## config.mk

```make
export PLATFORM = asap7
export DESIGN_NAME = wishbone_pipeline_arbiter
export DESIGN_NICKNAME = d
export VERILOG_FILES = /design/src/rtl/wishbone_pipeline_arbiter.sv
export SDC_FILE = /design/constraint.sdc
export NUM_CORES = 1
export LEC_CHECK = 0
export ABC_AREA = 1
export BUFFER_PORTS_ARGS = -buffer_cell BUFx2_ASAP7_75t_R
export CAP_MARGIN = 20
export CORE_MARGIN = 1.2
export CORE_UTILIZATION = 49
export CORNER = WC
export DETAILED_ROUTE_END_ITERATION = 16
export PLACE_DENSITY = 0.87
export SLEW_MARGIN = 20
export SYNTH_ARGS = -nofsm -noshare
export SYNTH_HDL_FRONTEND = slang
export SYNTH_SLANG_ARGS = --single-unit
```

## constraint.sdc

```tcl
# times in ps, capacitances in fF
create_clock -name CLK -period 1160 [get_ports CLK]
set_input_delay 232 -clock CLK [delete_from_list [all_inputs] [get_ports CLK]]
set_output_delay 232 -clock CLK [all_outputs]
set_load 3 [all_outputs]
```

## src/rtl/wishbone_pipeline_arbiter.sv

```systemverilog
// Round-robin arbiter sharing one pipelined Wishbone target among N initiators, with LOCK hold and response watchdog.
// Latency: grant registered 1 cycle after CYC in IDLE; owner's request/response paths are combinational thereafter.
// Backpressure: owner stalls on T_STALL or when MaxOutstanding requests are in flight; non-owners always stall.
module wishbone_pipeline_arbiter #(
  parameter int Initiators     = 4,
  parameter int AddressWidth   = 16,
  parameter int DataWidth      = 8,
  parameter int Granularity    = 8,
  parameter int MaxOutstanding = 4,
  parameter int Timeout        = 255,
  localparam int SELWidth      = DataWidth / Granularity
) (
  input  logic                               CLK,
  input  logic                               RST,
  input  logic [Initiators-1:0]              I_CYC,
  input  logic [Initiators-1:0]              I_STB,
  input  logic [Initiators-1:0]              I_WE,
  input  logic [Initiators-1:0]              I_LOCK,
  input  logic [Initiators*AddressWidth-1:0] I_ADDR,
  input  logic [Initiators*DataWidth-1:0]    I_DAT_ToTarget,
  input  logic [Initiators*SELWidth-1:0]     I_SEL,
  output logic [Initiators-1:0]              I_STALL,
  output logic [Initiators-1:0]              I_ACK,
  output logic [Initiators-1:0]              I_ERR,
  output logic [Initiators-1:0]              I_RTY,
  output logic [DataWidth-1:0]               I_DAT_ToInitiator,
  output logic                               T_CYC,
  output logic                               T_STB,
  output logic                               T_WE,
  output logic                               T_LOCK,
  output logic [AddressWidth-1:0]            T_ADDR,
  output logic [DataWidth-1:0]               T_DAT_ToTarget,
  output logic [SELWidth-1:0]                T_SEL,
  input  logic                               T_STALL,
  input  logic                               T_ACK,
  input  logic                               T_ERR,
  input  logic                               T_RTY,
  input  logic [DataWidth-1:0]               T_DAT_ToInitiator,
  output logic [Initiators-1:0]              Grant
);

  localparam int IdxW = (Initiators > 1) ? $clog2(Initiators) : 1;
  localparam int OutW = $clog2(MaxOutstanding + 1);
  localparam int WdW  = $clog2(Timeout + 1);

  localparam logic [1:0] IDLE   = 2'd0;
  localparam logic [1:0] OWNED  = 2'd1;
  localparam logic [1:0] LOCKED = 2'd2;
  localparam logic [1:0] ABORT  = 2'd3;

  logic [1:0]            state;
  logic [Initiators-1:0] grant_q;
  logic [IdxW-1:0]       owner;
  logic [IdxW-1:0]       pointer;
  logic [OutW-1:0]       outstanding;
  logic [WdW-1:0]        watchdog;

  logic            found;
  logic [IdxW-1:0] next_idx;
  logic [IdxW-1:0] adv_ptr;
  logic            owned;
  logic            locked;
  logic            aborting;
  logic            cyc_g;
  logic            lock_g;
  logic            at_max;
  logic            accept;
  logic            resp_ok;

  assign owned    = (state == OWNED);
  assign locked   = (state == LOCKED);
  assign aborting = (state == ABORT);
  assign cyc_g    = I_CYC[owner];
  assign lock_g   = I_LOCK[owner];
  assign at_max   = (outstanding >= OutW'(MaxOutstanding));
  assign adv_ptr  = (owner == IdxW'(Initiators - 1)) ? '0 : owner + 1'b1;

  // Target side follows the owner; strobe is held back once the in-flight window is full.
  assign T_CYC          = owned & cyc_g;
  assign T_STB          = owned & cyc_g & I_STB[owner] & ~at_max;
  assign T_LOCK         = (owned | locked) & lock_g;
  assign T_WE           = I_WE[owner];
  assign T_ADDR         = I_ADDR[owner*AddressWidth +: AddressWidth];
  assign T_DAT_ToTarget = I_DAT_ToTarget[owner*DataWidth +: DataWidth];
  assign T_SEL          = I_SEL[owner*SELWidth +: SELWidth];

  assign I_DAT_ToInitiator = T_DAT_ToInitiator;
  assign Grant             = grant_q;

  // A response only counts when something is in flight; stray responses are swallowed.
  assign accept  = T_STB & ~T_STALL;
  assign resp_ok = owned & (outstanding != '0) & (T_ACK | T_ERR | T_RTY);

  // Round-robin search: first CYC requester at or after the pointer, wrapping.
  always_comb begin
    found    = 1'b0;
    next_idx = '0;
    for (int i = 0; i < Initiators; i++) begin
      if (!found && I_CYC[(int'(pointer) + i) % Initiators]) begin
        found    = 1'b1;
        next_idx = IdxW'((int'(pointer) + i) % Initiators);
      end
    end
  end

  // Per-initiator stall and response steering; ABORT synthesises one ERR per stranded request.
  always_comb begin
    I_STALL = '1;
    I_ACK   = '0;
    I_ERR   = '0;
    I_RTY   = '0;
    if (owned) begin
      I_STALL[owner] = T_STALL | at_max;
      if (resp_ok) begin
        I_ACK[owner] = T_ACK;
        I_ERR[owner] = T_ERR;
        I_RTY[owner] = T_RTY;
      end
    end else if (aborting) begin
      I_ERR[owner] = (outstanding != '0);
    end
  end

  // Ownership FSM, in-flight counter and response watchdog.
  always_ff @(posedge CLK) begin
    if (RST) begin
      state       <= IDLE;
      grant_q     <= '0;
      owner       <= '0;
      pointer     <= '0;
      outstanding <= '0;
      watchdog    <= '0;
    end else begin
      case (state)
        IDLE: begin
          watchdog    <= '0;
          outstanding <= '0;
          if (found) begin
            grant_q <= {{(Initiators-1){1'b0}}, 1'b1} << next_idx;
            owner   <= next_idx;
            state   <= OWNED;
          end
        end
        OWNED: begin
          if (!cyc_g) begin
            // Dropping CYC abandons anything still in flight.
            outstanding <= '0;
            watchdog    <= '0;
            if (lock_g) begin
              state <= LOCKED;
            end else begin
              state   <= IDLE;
              grant_q <= '0;
              pointer <= adv_ptr;
            end
          end else begin
            outstanding <= outstanding + OutW'(accept) - OutW'(resp_ok);
            if (accept || resp_ok || (outstanding == '0)) begin
              watchdog <= '0;
            end else if (watchdog == WdW'(Timeout - 1)) begin
              watchdog <= WdW'(Timeout);
              state    <= ABORT;
            end else begin
              watchdog <= watchdog + 1'b1;
            end
          end
        end
        LOCKED: begin
          watchdog <= '0;
          if (cyc_g) begin
            state <= OWNED;
          end else if (!lock_g) begin
            state   <= IDLE;
            grant_q <= '0;
            pointer <= adv_ptr;
          end
        end
        ABORT: begin
          watchdog <= '0;
          if (outstanding > OutW'(1)) begin
            outstanding <= outstanding - 1'b1;
          end else begin
            outstanding <= '0;
            if (cyc_g) begin
              state <= OWNED;
            end else begin
              state   <= IDLE;
              grant_q <= '0;
              pointer <= adv_ptr;
            end
          end
        end
        default: state <= IDLE;
      endcase
    end
  end

endmodule

```

Word level (Yosys, flattened, before mapping)
Index checks and enable logic that the tools add are counted.

Register bits: 21. Output and inout port bits: 57. Logic and storage cells: 150.

Add/subtract/negate cells: 8. $lt $le $gt $ge: 8. Equality and inequality tests: 13. Shifts and indexed selects: 4. Multiplexer cells: 66. Bitwise operators: 22. Reductions and logical operators: 23.

Operators with widths (number): $shiftx A64 B7 Y16 (1); $mux W4 (13); $mux W2 (17); $shiftx A32 B6 Y8 (1); $mux W8 (3); $mux W1 (17); $and A4 B4 Y4 (4); $bmux W1 S2 (8); $pmux W8 S2 (1); $reduce_and A5 Y1 (3); $lt A3 B4 Y1 const B (3); $pmux W4 S3 (1); $ne A2 B2 Y1 const B (5); $pmux W3 S3 (1); $add A8 B1 Y8 const B (1); $eq A8 B8 Y1 const B (1); $pmux W2 S4 (1); $reduce_or A2 Y1 (4); $and A1 B1 Y1 (7); $eq A2 B2 Y1 const B (3); $lt A2 B3 Y1 const B (2); $mux W3 (2); $ne A3 B3 Y1 const B (2); $reduce_bool A3 Y1 (2); 27 further kinds (41).

Logic depth before layout (Yosys ltp)
Gate-level depths: netlist of run 1.

Depth in word-level cells: 17. Depth in mapped cells: 13. Depth with buffers taken out: 12.

Least setup slack after synthesis of run 1
Ideal clock, no wire load.

Path type: input-to-output. Start: input T_ACK. End: output I_RTY[0]. Data arrival time: 396.3 ps. Setup slack: 531.7 ps. Stages: 5. Cells stage by stage: INVx1 > AND3x1 > NOR2x1 > AND3x1 > AND3x1.

Longest elaborated chain between the ends: 5.

Ends and longest elaborated chain: start: declaration (line 35) `input logic T_ACK,`; $or A1 B1 Y1 (2 in a row) (line 92) `assign resp_ok = owned & (outstanding != '0) & (T_ACK | T_ERR | T_RTY);`; $and A1 B1 Y1 (line 92); $mux W4 (line 114) `if (resp_ok) begin`; $mux W4 (line 112) `if (owned) begin`; end: declaration (line 25) `output logic [Initiators-1:0] I_RTY,`.

No other way between the ends.

Worst setup path after layout of run 1
Start: register owner[1]. End: output T_SEL.

Longest elaborated chain between the ends: 1.

Ends and longest elaborated chain: start: declaration (line 53) `logic [IdxW-1:0] owner;`; start signal: assignment (line 140) `owner <= next_idx;`; $shiftx A4 B3 Y1 (line 85) `assign T_SEL = I_SEL[owner*SELWidth +: SELWidth];`; end: declaration (line 33) `output logic [SELWidth-1:0] T_SEL,`.

No other way between the ends.

==> impl_metrics.json, run 1 <==
{
  "min_period_over_period": 0.6778,
  "finClkSkew_ps": 7.139,
  "rows": 31,
  "seq_area_um2": 6.124,
  "cp_data_required_time_ps": 928,
  "yosysWarnings": 1,
  "m4_wirelength_um": 176,
  "slowest_delay_ps": 156,
  "numCtsBuffers": 3,
  "nFillCells": 424,
  "drive_gt1_frac": 0.4745,
  "tns_ps": 0,
  "ant_nets": 0,
  "synthArstFlopShare": 0,
  "antenna_cells": 0,
  "clockBufferDepth": 2,
  "cts_root_buf": "BUFx2",
  "crit_type": "flip-flop to primary output",
  "synth_cell_types": 33,
  "worstPathArrival_ps": 554,
  "yosysSeqAreaShare": 0.1632,
  "drv_cap": 0,
  "crit_buf_inv": 4,
  "grt_pass1_wl_um": 1798,
  "fin_hold_ws_ps": 100.3,
  "drt_iter0_markers": 108,
  "routedWlPerCell_um": 2.166,
  "viasPerCell": 7.045,
  "leakagePower_nw": 619.0,
  "cts_setup_buffers": 0,
  "path_cells": "INVx2 -> NOR2x1 -> BUFx3 -> BUFx6f -> AO22x1 -> AO221x1 -> BUFx2",
  "drcViolationCount": 0,
  "cts_resized": 0,
  "final_hold_viol_count": 0,
  "rsz0062_at_grt": "false",
  "ys_ff_latch": 21,
  "drt-total-wl_um": 1198,
  "grt_overflow_total": 0,
  "worstPathMaxFanout": 12,
  "m2Wirelength_um": 399,
  "fp.dieW_um": 11.15,
  "coreArea_um2": 72.77,
  "clock_latency_ps": 71,
  "min_period_ps": 786.2,
  "critPathTopFamily": "buffers and inverters",
  "crit_path_start_kind": "flip-flop",
  "io_buffers": 170,
  "die_y_um": 11.15,
  "postSynthCellCount": 336,
  "cts_tree": "done",
  "syn_to_final_growth_pct": 35.35,
  "max_freq_ghz": 1.272,
  "cts.reportedPaths.clkPinSlew_ps": 58,
  "grt_max_degree": 31,
  "status": "complete, no violations",
  "gp_congestion": 0.5624,
  "first_global_vias": 3708,
  "syn_nets": 466,
  "relSlewSlack": 0.3839,
  "synth_area_per_cell_um2": 0.1117,
  "setup_viol": 0,
  "worst_hold_path_type": "flip-flop to flip-flop",
  "slew_violations": 0,
  "fin_util": 0.6981,
  "multi_input_area_um2": 27.03,
  "dpl.hpwl_um": 1042,
  "vdd_drop_max_mv": 1.588,
  "fin_nets": 622,
  "powerDensity_nw_per_um2": 3899,
  "worst_slew_pin_slew_ps": 197.1,
  "synthFlopType": "DFFHQNx1",
  "clock_sink_count": 21,
  "ios": 187,
  "dr_wl_m3_um": 542,
  "vias": 3896,
  "synth_area_um2": 37.53,
  "dieArea_um2": 124.3,
  "cp-end-kind": "primary output",
  "dr.pass1.iters": 4,
  "htree_levels": 1,
  "initial_core_util": 0.5157,
  "slowest_stage": "DFFHQNx1",
  "ctsHoldBuffers": 0,
  "grtUsageTotal": 0.1113
}
[state kept, by name (all words and copies together) (netlist names)]
signal / cells
watchdog: 8
outstanding: 3
Grant: 4
pointer: 2
state: 2
owner: 2
[worst paths after layout]
kind	start	endpoint	slack (ps)	cells after the start
hold / removal	watchdog[6]	watchdog[6]	100	2
setup / recovery	owner[1]	T_SEL	374	7
setup reg to reg	owner[1]	state[0]	616	9
hold reg to reg	watchdog[6]	watchdog[6]	100	2
[tightest hold or removal path: cells and delay by family (launching register included)]
family | cells | cell delay [ps]
DFF | 1 | 89
and+or+nand+nor | 2 | 41
[synthesized netlist by cell type (3+ instances only)]
master,n,area [um^2]
DFFHQNx1,21,6.124
NOR2x1,25,2.187
INVx1,33,1.443
AND2x2,21,1.837
NAND2x1,44,3.849
INVx2,4,0.2333
BUFx3,3,0.2624
AO21x1,7,0.6124
OR4x1,3,0.3062
NOR3x1,5,0.8019
OAI21x1,15,1.750
OR3x1,10,0.8748
XOR2x2,3,0.4811
AOI21x1,25,2.916
AND3x1,15,1.312
OA21x2,8,0.8165
AO221x1,26,3.791
BUFx2,21,1.531
AO22x1,26,3.412
[area by class of cell]
type / count / area share
repair buffers: 179 / 0.2675
flip-flops and latches: 21 / 0.1206
clock buffers: 4 / 0.008324
well taps: 62 / 0.03559
multi-input cells: 249 / 0.5321
inverters: 38 / 0.03588
[metal layers]
metal	vias up	global-route usage	part of all wire
M7	-	0	0
M6	0	0.001038	0
M5	4	0.04440	0.065
M4	88	0.03834	0.15
M3	361	0.2211	0.45
M2	1957	0.2357	0.33
M1	1486	-	-
[cells in the final DEF, fill, tap and decap left out, drive strengths merged]
cell type / count
AND2: 22
AND3: 16
AND4: 1
AO21: 7
AO22: 26
AO221: 26
AOI21: 25
AOI22: 2
BUF: 183
DFFHQN: 21
INV: 38
NAND2: 46
NAND3: 1
NOR2: 27
NOR3: 5
OA21: 8
OA211: 1
OAI21: 15
OR2: 2
OR3: 10
OR4: 5
XNOR2: 1
XOR2: 3
[cells by family (layout without fill, tap and decap cells)]
group                     after synthesis  in the layout  share of synthesized area
AOI/OAI and AO/OA                     110            110                     0.3652
buffers and inverters                  66            221                     0.1166
and+or+nand+nor                       135            135                     0.3380
xor gates and xnor gates                4              4                    0.01709
DFF                                    21             21                     0.1632
[report_power, final]
part / internal [mW] / leakage (nW) / switching [mW]
Sequential: 0.0242 / 55.0 / 0.00782
Combinational: 0.0668 / 557 / 0.0886
Clock: 0.00492 / 7.07 / 0.00515
[per-stage QoR]
step                      power (mW)  setup WS, ps  area (um^2)  std cells
after floorplan               0.1564         531.7        37.53        336
after global placement        0.1810         383.6        49.18        540
after detailed placement      0.1881         463.1        50.37        549
after CTS                     0.1981         371.0        50.80        553
after global routing          0.2059         350.6        50.80        553
final                         0.1980         373.8        50.80        553
No activity file was read; power rests on OpenSTA's default activity.
==> run 2, diff against run 1 <==
--- a/config.mk
+++ b/config.mk
@@ -9,10 +9,10 @@
 export BUFFER_PORTS_ARGS = -buffer_cell BUFx2_ASAP7_75t_R
 export CAP_MARGIN = 20
 export CORE_MARGIN = 1.2
-export CORE_UTILIZATION = 49
+export CORE_UTILIZATION = 45
 export CORNER = WC
 export DETAILED_ROUTE_END_ITERATION = 16
-export PLACE_DENSITY = 0.87
+export PLACE_DENSITY = 0.81
 export SLEW_MARGIN = 20
 export SYNTH_ARGS = -nofsm -noshare
 export SYNTH_HDL_FRONTEND = slang
==> constraint.sdc (replaced) <==
# times in ps, capacitances in fF
create_clock -name CLK -period 730 [get_ports CLK]
set_input_delay 146 -clock CLK [delete_from_list [all_inputs] [get_ports CLK]]
set_output_delay 146 -clock CLK [all_outputs]
set_load 3 [all_outputs]
==> run 2 against run 1 <==
Against the previous run:
- combinational power up 52%
- global-route usage down 1.1 points
- setup slack worse by 340 ps
- critical path type unchanged
- total power up 54%
==> impl_metrics.json, run 2 (synthesis gave the netlist of run 1 again) <==
{
  "largest_register_ffs": 8,
  "crit_type": "flip-flop to primary output",
  "cts.reportedPaths.clkPinSlew_ps": 60,
  "slowest_stage": "DFFHQNx1",
  "dr_wl_m3_um": 493,
  "relSlewSlack": 0.3504,
  "slew_violations": 0,
  "p_clk_frac": 0.053,
  "fp.dieW_um": 11.53,
  "drt_iter0_markers": 119,
  "max_freq_ghz": 1.443,
  "leakagePower_nw": 588.8,
  "status": "complete, no violations",
  "cts_resized": 0,
  "final_hold_viol_count": 0,
  "cts_tree": "done",
  "tns_ps": 0,
  "top_register": "watchdog",
  "ant_nets": 0,
  "htree_levels": 1,
  "grtUsageTotal": 0.1005,
  "mostFrequentLayoutCells": "BUFx2 (178), NAND2x1 (44), INVx1 (33), AO22x1 (26), AO221x1 (26)",
  "cp-end-kind": "primary output",
  "die_y_um": 11.53,
  "pwr-share-seq": 0.171,
  "dr.pass1.iters": 3,
  "cts_setup_buffers": 0,
  "slowest_delay_ps": 175,
  "drive_gt1_frac": 0.4702,
  "crit_path_start_kind": "flip-flop",
  "drv_cap": 0,
  "combPwrFrac": 0.775,
  "clock_sink_count": 21,
  "grt_pass1_wl_um": 1780,
  "worst_hold_path_type": "flip-flop to flip-flop",
  "viasPerCell": 6.727,
  "routedWlPerCell_um": 2.080,
  "worst_path_most_repeated_cell": "BUFx2",
  "critPathTopFamily": "flip-flops",
  "m4_wirelength_um": 167,
  "coreArea_um2": 80.83,
  "grt_max_degree": 31,
  "rr_startpoint": "owner[0]",
  "power_mw": 0.3051,
  "gp_congestion": 0.5630,
  "vdd_drop_max_mv": 1.900,
  "first_global_vias": 3529,
  "worstPathMaxFanout": 18,
  "hold_start": "watchdog[6]",
  "initial_core_util": 0.4643,
  "layout_commonest_cell": "BUFx2",
  "p_switching_mw": 0.1574,
  "ios": 187,
  "cp-startpoint": "owner[0]",
  "io_buffers": 170,
  "clock_latency_ps": 72,
  "rsz0062_at_grt": "false",
  "powerDensity_nw_per_um2": 6091,
  "power.internal_mw": 0.1471,
  "switching_share": 0.5160,
  "ctsHoldBuffers": 0,
  "crit_buf_inv": 2,
  "path_cells": "NOR2x1 -> BUFx2 -> AO221x1 -> BUFx2",
  "setup_viol": 0,
  "worst_slew_pin_slew_ps": 207.9,
  "grt_overflow_total": 0,
  "clockBufferDepth": 2,
  "finClkSkew_ps": 7.544,
  "worstPathArrival_ps": 547,
  "min_period_ps": 693.2,
  "cp_data_required_time_ps": 584,
  "cts_root_buf": "BUFx2",
  "m2Wirelength_um": 424,
  "syn_to_final_growth_pct": 33.45,
  "dieArea_um2": 133.0,
  "numCtsBuffers": 3,
  "antenna_cells": 0,
  "drcViolationCount": 0,
  "drt-total-wl_um": 1150,
  "rows": 33,
  "vias": 3720,
  "min_period_over_period": 0.9496,
  "dpl.hpwl_um": 991.4,
  "fin_nets": 618
}
==> run 2: cell types whose count changed in the layout (fill, tap and decap cells not counted) <==
cell | before | now
BUFx3 | 1 | 0
BUFx2 | 173 | 178
BUFx4f | 2 | 0
BUFx6f | 6 | 0
==> run 2: worst paths after layout <==
check | endpoint | slack [ps] | cells after the start
worst max-delay path | T_DAT_ToTarget[4] | 37 | 4
worst min-delay path | watchdog[6] | 97 | 2
worst max register to register | state[1] | 152 | 11
worst min register to register | watchdog[6] | 97 | 2
==> run 2: cell type report <==
| type | instances | area [um^2] |
|---|---|---|
| Timing Repair Buffer | 175 | 12.76 |
| Multi-Input combinational cell | 249 | 27.03 |
| Sequential cell | 21 | 6.124 |
| Tap cell | 66 | 1.925 |
| Fill cell | 445 | 30.75 |
| Inverter | 38 | 1.823 |
| Clock buffer | 4 | 0.4228 |
==> run 2: power groups by stage <==
stage	sequential, mW	clock (mW)	combinational (mW)
floorplan	0.0448	0	0.204
global placement	0.0533	0	0.234
detailed placement	0.0536	0	0.237
CTS	0.0522	0.0163	0.238
global route	0.0531	0.0171	0.249
finish	0.0522	0.0163	0.237
==> run 2: per-stage QoR <==
stage          hold slack (ps)  utilization  cell area (um^2)  worst slack [ps]  instances
3_3_place_gp             97.74       0.6144             49.66             136.3        549
3_5_place_dp             98.74       0.6144             49.66             125.2        549
4_1_cts                  98.03       0.6196             50.08             37.09        553
2_1_floorplan            94.41            -             37.53             238.2        336
5_1_grt                  100.3       0.6196             50.08             20.28        553
6_report                 97.10       0.6196             50.08             36.81        553
==> run 2: routing by layer <==
metal | GRT usage | part of all wire | vias to the layer above
M4 | 0.04225 | 0.15 | 81
M3 | 0.1860 | 0.43 | 300
M2 | 0.2261 | 0.37 | 1859
M7 | 0 | 0 | -
M6 | 0.0004704 | 0 | 0
M1 | - | - | 1478
M5 | 0.03746 | 0.057 | 2
==> run 2: worst reg2reg max path, stage by stage (launching register included) <==
cell and delay, ps:
DFFHQNx1 165, BUFx2 78, NAND2x1 30, AOI21x1 26, OAI21x1 55, NOR2x2 44, NAND2x1 34, NAND2x1 21
OAI21x1 28, NAND2x2 25, AND2x2 38, NOR2x2 15
==> run 3, diff against run 2 <==
--- a/config.mk
+++ b/config.mk
@@ -8,9 +8,10 @@
 export ABC_AREA = 1
 export BUFFER_PORTS_ARGS = -buffer_cell BUFx2_ASAP7_75t_R
 export CAP_MARGIN = 20
-export CORE_MARGIN = 1.2
+export CORE_MARGIN = 1.5
 export CORE_UTILIZATION = 45
 export CORNER = WC
+export CTS_BUF_LIST = BUFx8_ASAP7_75t_R
 export DETAILED_ROUTE_END_ITERATION = 16
 export PLACE_DENSITY = 0.81
 export SLEW_MARGIN = 20
==> run 3 against run 2 <==
Against the previous run:
- cell count up 0.18%
- register-to-register slack improved by 16 ps
- count of clock-buffer cells in the layout fell by 1
- routed wire length rose by 5.0%
- utilization up 0.27 points
- combinational power barely moved
- critical path depth grew 2
- non-clock buffer count is 1 higher
- hold slack better by 2.6 ps
- setup slack better by 19 ps
- sequential power shrank 1%
- sequential cell count stayed put
- largest power group unchanged
==> impl_metrics.json, run 3 (synthesis gave the netlist of run 1 again) <==
{
  "top_register": "watchdog",
  "power_mw": 0.3086,
  "fin_hold_ws_ps": 99.72,
  "cts_setup_buffers": 0,
  "crit_type": "flip-flop to primary output",
  "rows": 33,
  "rr_startpoint": "owner[0]",
  "finClkSkew_ps": 3.563,
  "clock_sink_count": 21,
  "powerDensity_nw_per_um2": 6135,
  "initial_core_util": 0.4643,
  "grtUsageTotal": 0.09496,
  "stdcell_count": 554,
  "min_period_over_period": 0.9240,
  "clockBufferDepth": 2,
  "cp-end-kind": "primary output",
  "setup_viol": 0,
  "ctsHoldBuffers": 0,
  "dpl.hpwl_um": 1052,
  "vias": 3807,
  "worstPathMaxFanout": 24,
  "coreArea_um2": 80.83,
  "max_freq_ghz": 1.482,
  "htree_levels": 1,
  "grt_overflow_total": 0,
  "drive_gt1_frac": 0.4693,
  "m4_wirelength_um": 199,
  "min_period_ps": 674.5,
  "crit_path_start_kind": "flip-flop",
  "grt_pass1_wl_um": 1837,
  "largest_register_ffs": 8,
  "dr_wl_m3_um": 505,
  "numCtsBuffers": 3,
  "final_hold_viol_count": 0,
  "leakagePower_nw": 593.6,
  "relSlewSlack": 0.3830,
  "critPathCapture": "T_DAT_ToTarget[4]",
  "gp_congestion": 0.5533,
  "fin_nets": 619,
  "worst_r2r_endpoint": "watchdog[2]",
  "slew_violations": 0,
  "drcViolationCount": 0,
  "routedWlPerCell_um": 2.179,
  "dp_cells": 550,
  "fin_ws_ps": 55.45,
  "grt_max_degree": 31,
  "viasPerCell": 6.872,
  "io_buffers": 170,
  "layout_commonest_cell": "BUFx2",
  "worst_hold_path_type": "flip-flop to flip-flop",
  "cts_tree": "done",
  "antenna_cells": 0,
  "worst_slew_pin_slew_ps": 197.4,
  "ant_nets": 0,
  "fp.dieW_um": 12.13,
  "tns_ps": 0,
  "syn_to_final_growth_pct": 34.03,
  "postLayoutCellArea_um2": 50.30,
  "vdd_drop_max_mv": 2.017,
  "clock_latency_ps": 65,
  "dpl_cell_area_um2": 49.73,
  "regToRegSetupSlack_ps": 168,
  "nFillCells": 451,
  "first_global_vias": 3495,
  "fin_util": 0.6223,
  "cp-startpoint": "owner[0]",
  "cts_root_buf": "BUFx8",
  "status": "complete, no violations",
  "rsz0062_at_grt": "false",
  "dieArea_um2": 147.2,
  "post-place-ws_ps": 128.5,
  "drv_cap": 0,
  "die_y_um": 12.13,
  "drt-total-wl_um": 1207,
  "mostFrequentLayoutCells": "BUFx2 (176), NAND2x1 (44), INVx1 (34), AO22x1 (26), AO221x1 (26)",
  "m2Wirelength_um": 422,
  "worstPathArrival_ps": 529,
  "drt_iter0_markers": 69,
  "cts.reportedPaths.clkPinSlew_ps": 24,
  "cts_resized": 0,
  "cp_data_required_time_ps": 584,
  "dr.pass1.iters": 4,
  "ios": 187,
  "rr_worst_depth": 8
}
[run 3: critical path: stages, from the launching register on]
cell and delay, ps:
DFFHQNx1 148, INVx8 37, NOR2x1 46, BUFx2 81, AO22x1 56, AO221x1 52, BUFx2 41
[run 3: area by class of cell]
type | count | area [um^2] | area share
multi-input combinational | 249 | 27.03 | 0.5374
inverter | 38 | 1.823 | 0.03623
timing repair buffer | 176 | 12.83 | 0.2551
clock inverter | 1 | 0.04374 | 0.0008696
sequential | 21 | 6.124 | 0.1217
tap | 66 | 1.925 | 0.03826
clock buffer | 3 | 0.5249 | 0.01043
[run 3: power by group]
group / internal [mW] / total [mW] / switching (mW)
Combinational: 0.101 / 0.237 / 0.136
Sequential: 0.0388 / 0.0517 / 0.0128
Clock: 0.0112 / 0.0196 / 0.00844
Total: 0.151 / 0.309 / 0.157
[run 3: worst min-delay path by stage]
stage / start / endpoint / slack (ps) / cells after the start
final: watchdog[6] / watchdog[6] / 100 / 2
after global routing: watchdog[6] / watchdog[6] / 107 / 2
after CTS: watchdog[6] / watchdog[6] / 100 / 2
after detailed placement: watchdog[6] / watchdog[6] / 99 / 2
after global placement: watchdog[6] / watchdog[6] / 98 / 2
after floorplan: watchdog[6] / watchdog[6] / 94 / 2
[run 3: metal layers]
layer | track usage | up-vias | part of all wire
M1 | - | 1480 | -
M2 | 0.2061 | 1940 | 0.35
M3 | 0.1727 | 303 | 0.42
M4 | 0.05080 | 82 | 0.16
M5 | 0.03717 | 2 | 0.066
M6 | 0.0004188 | 0 | 0
M7 | 0 | - | 0
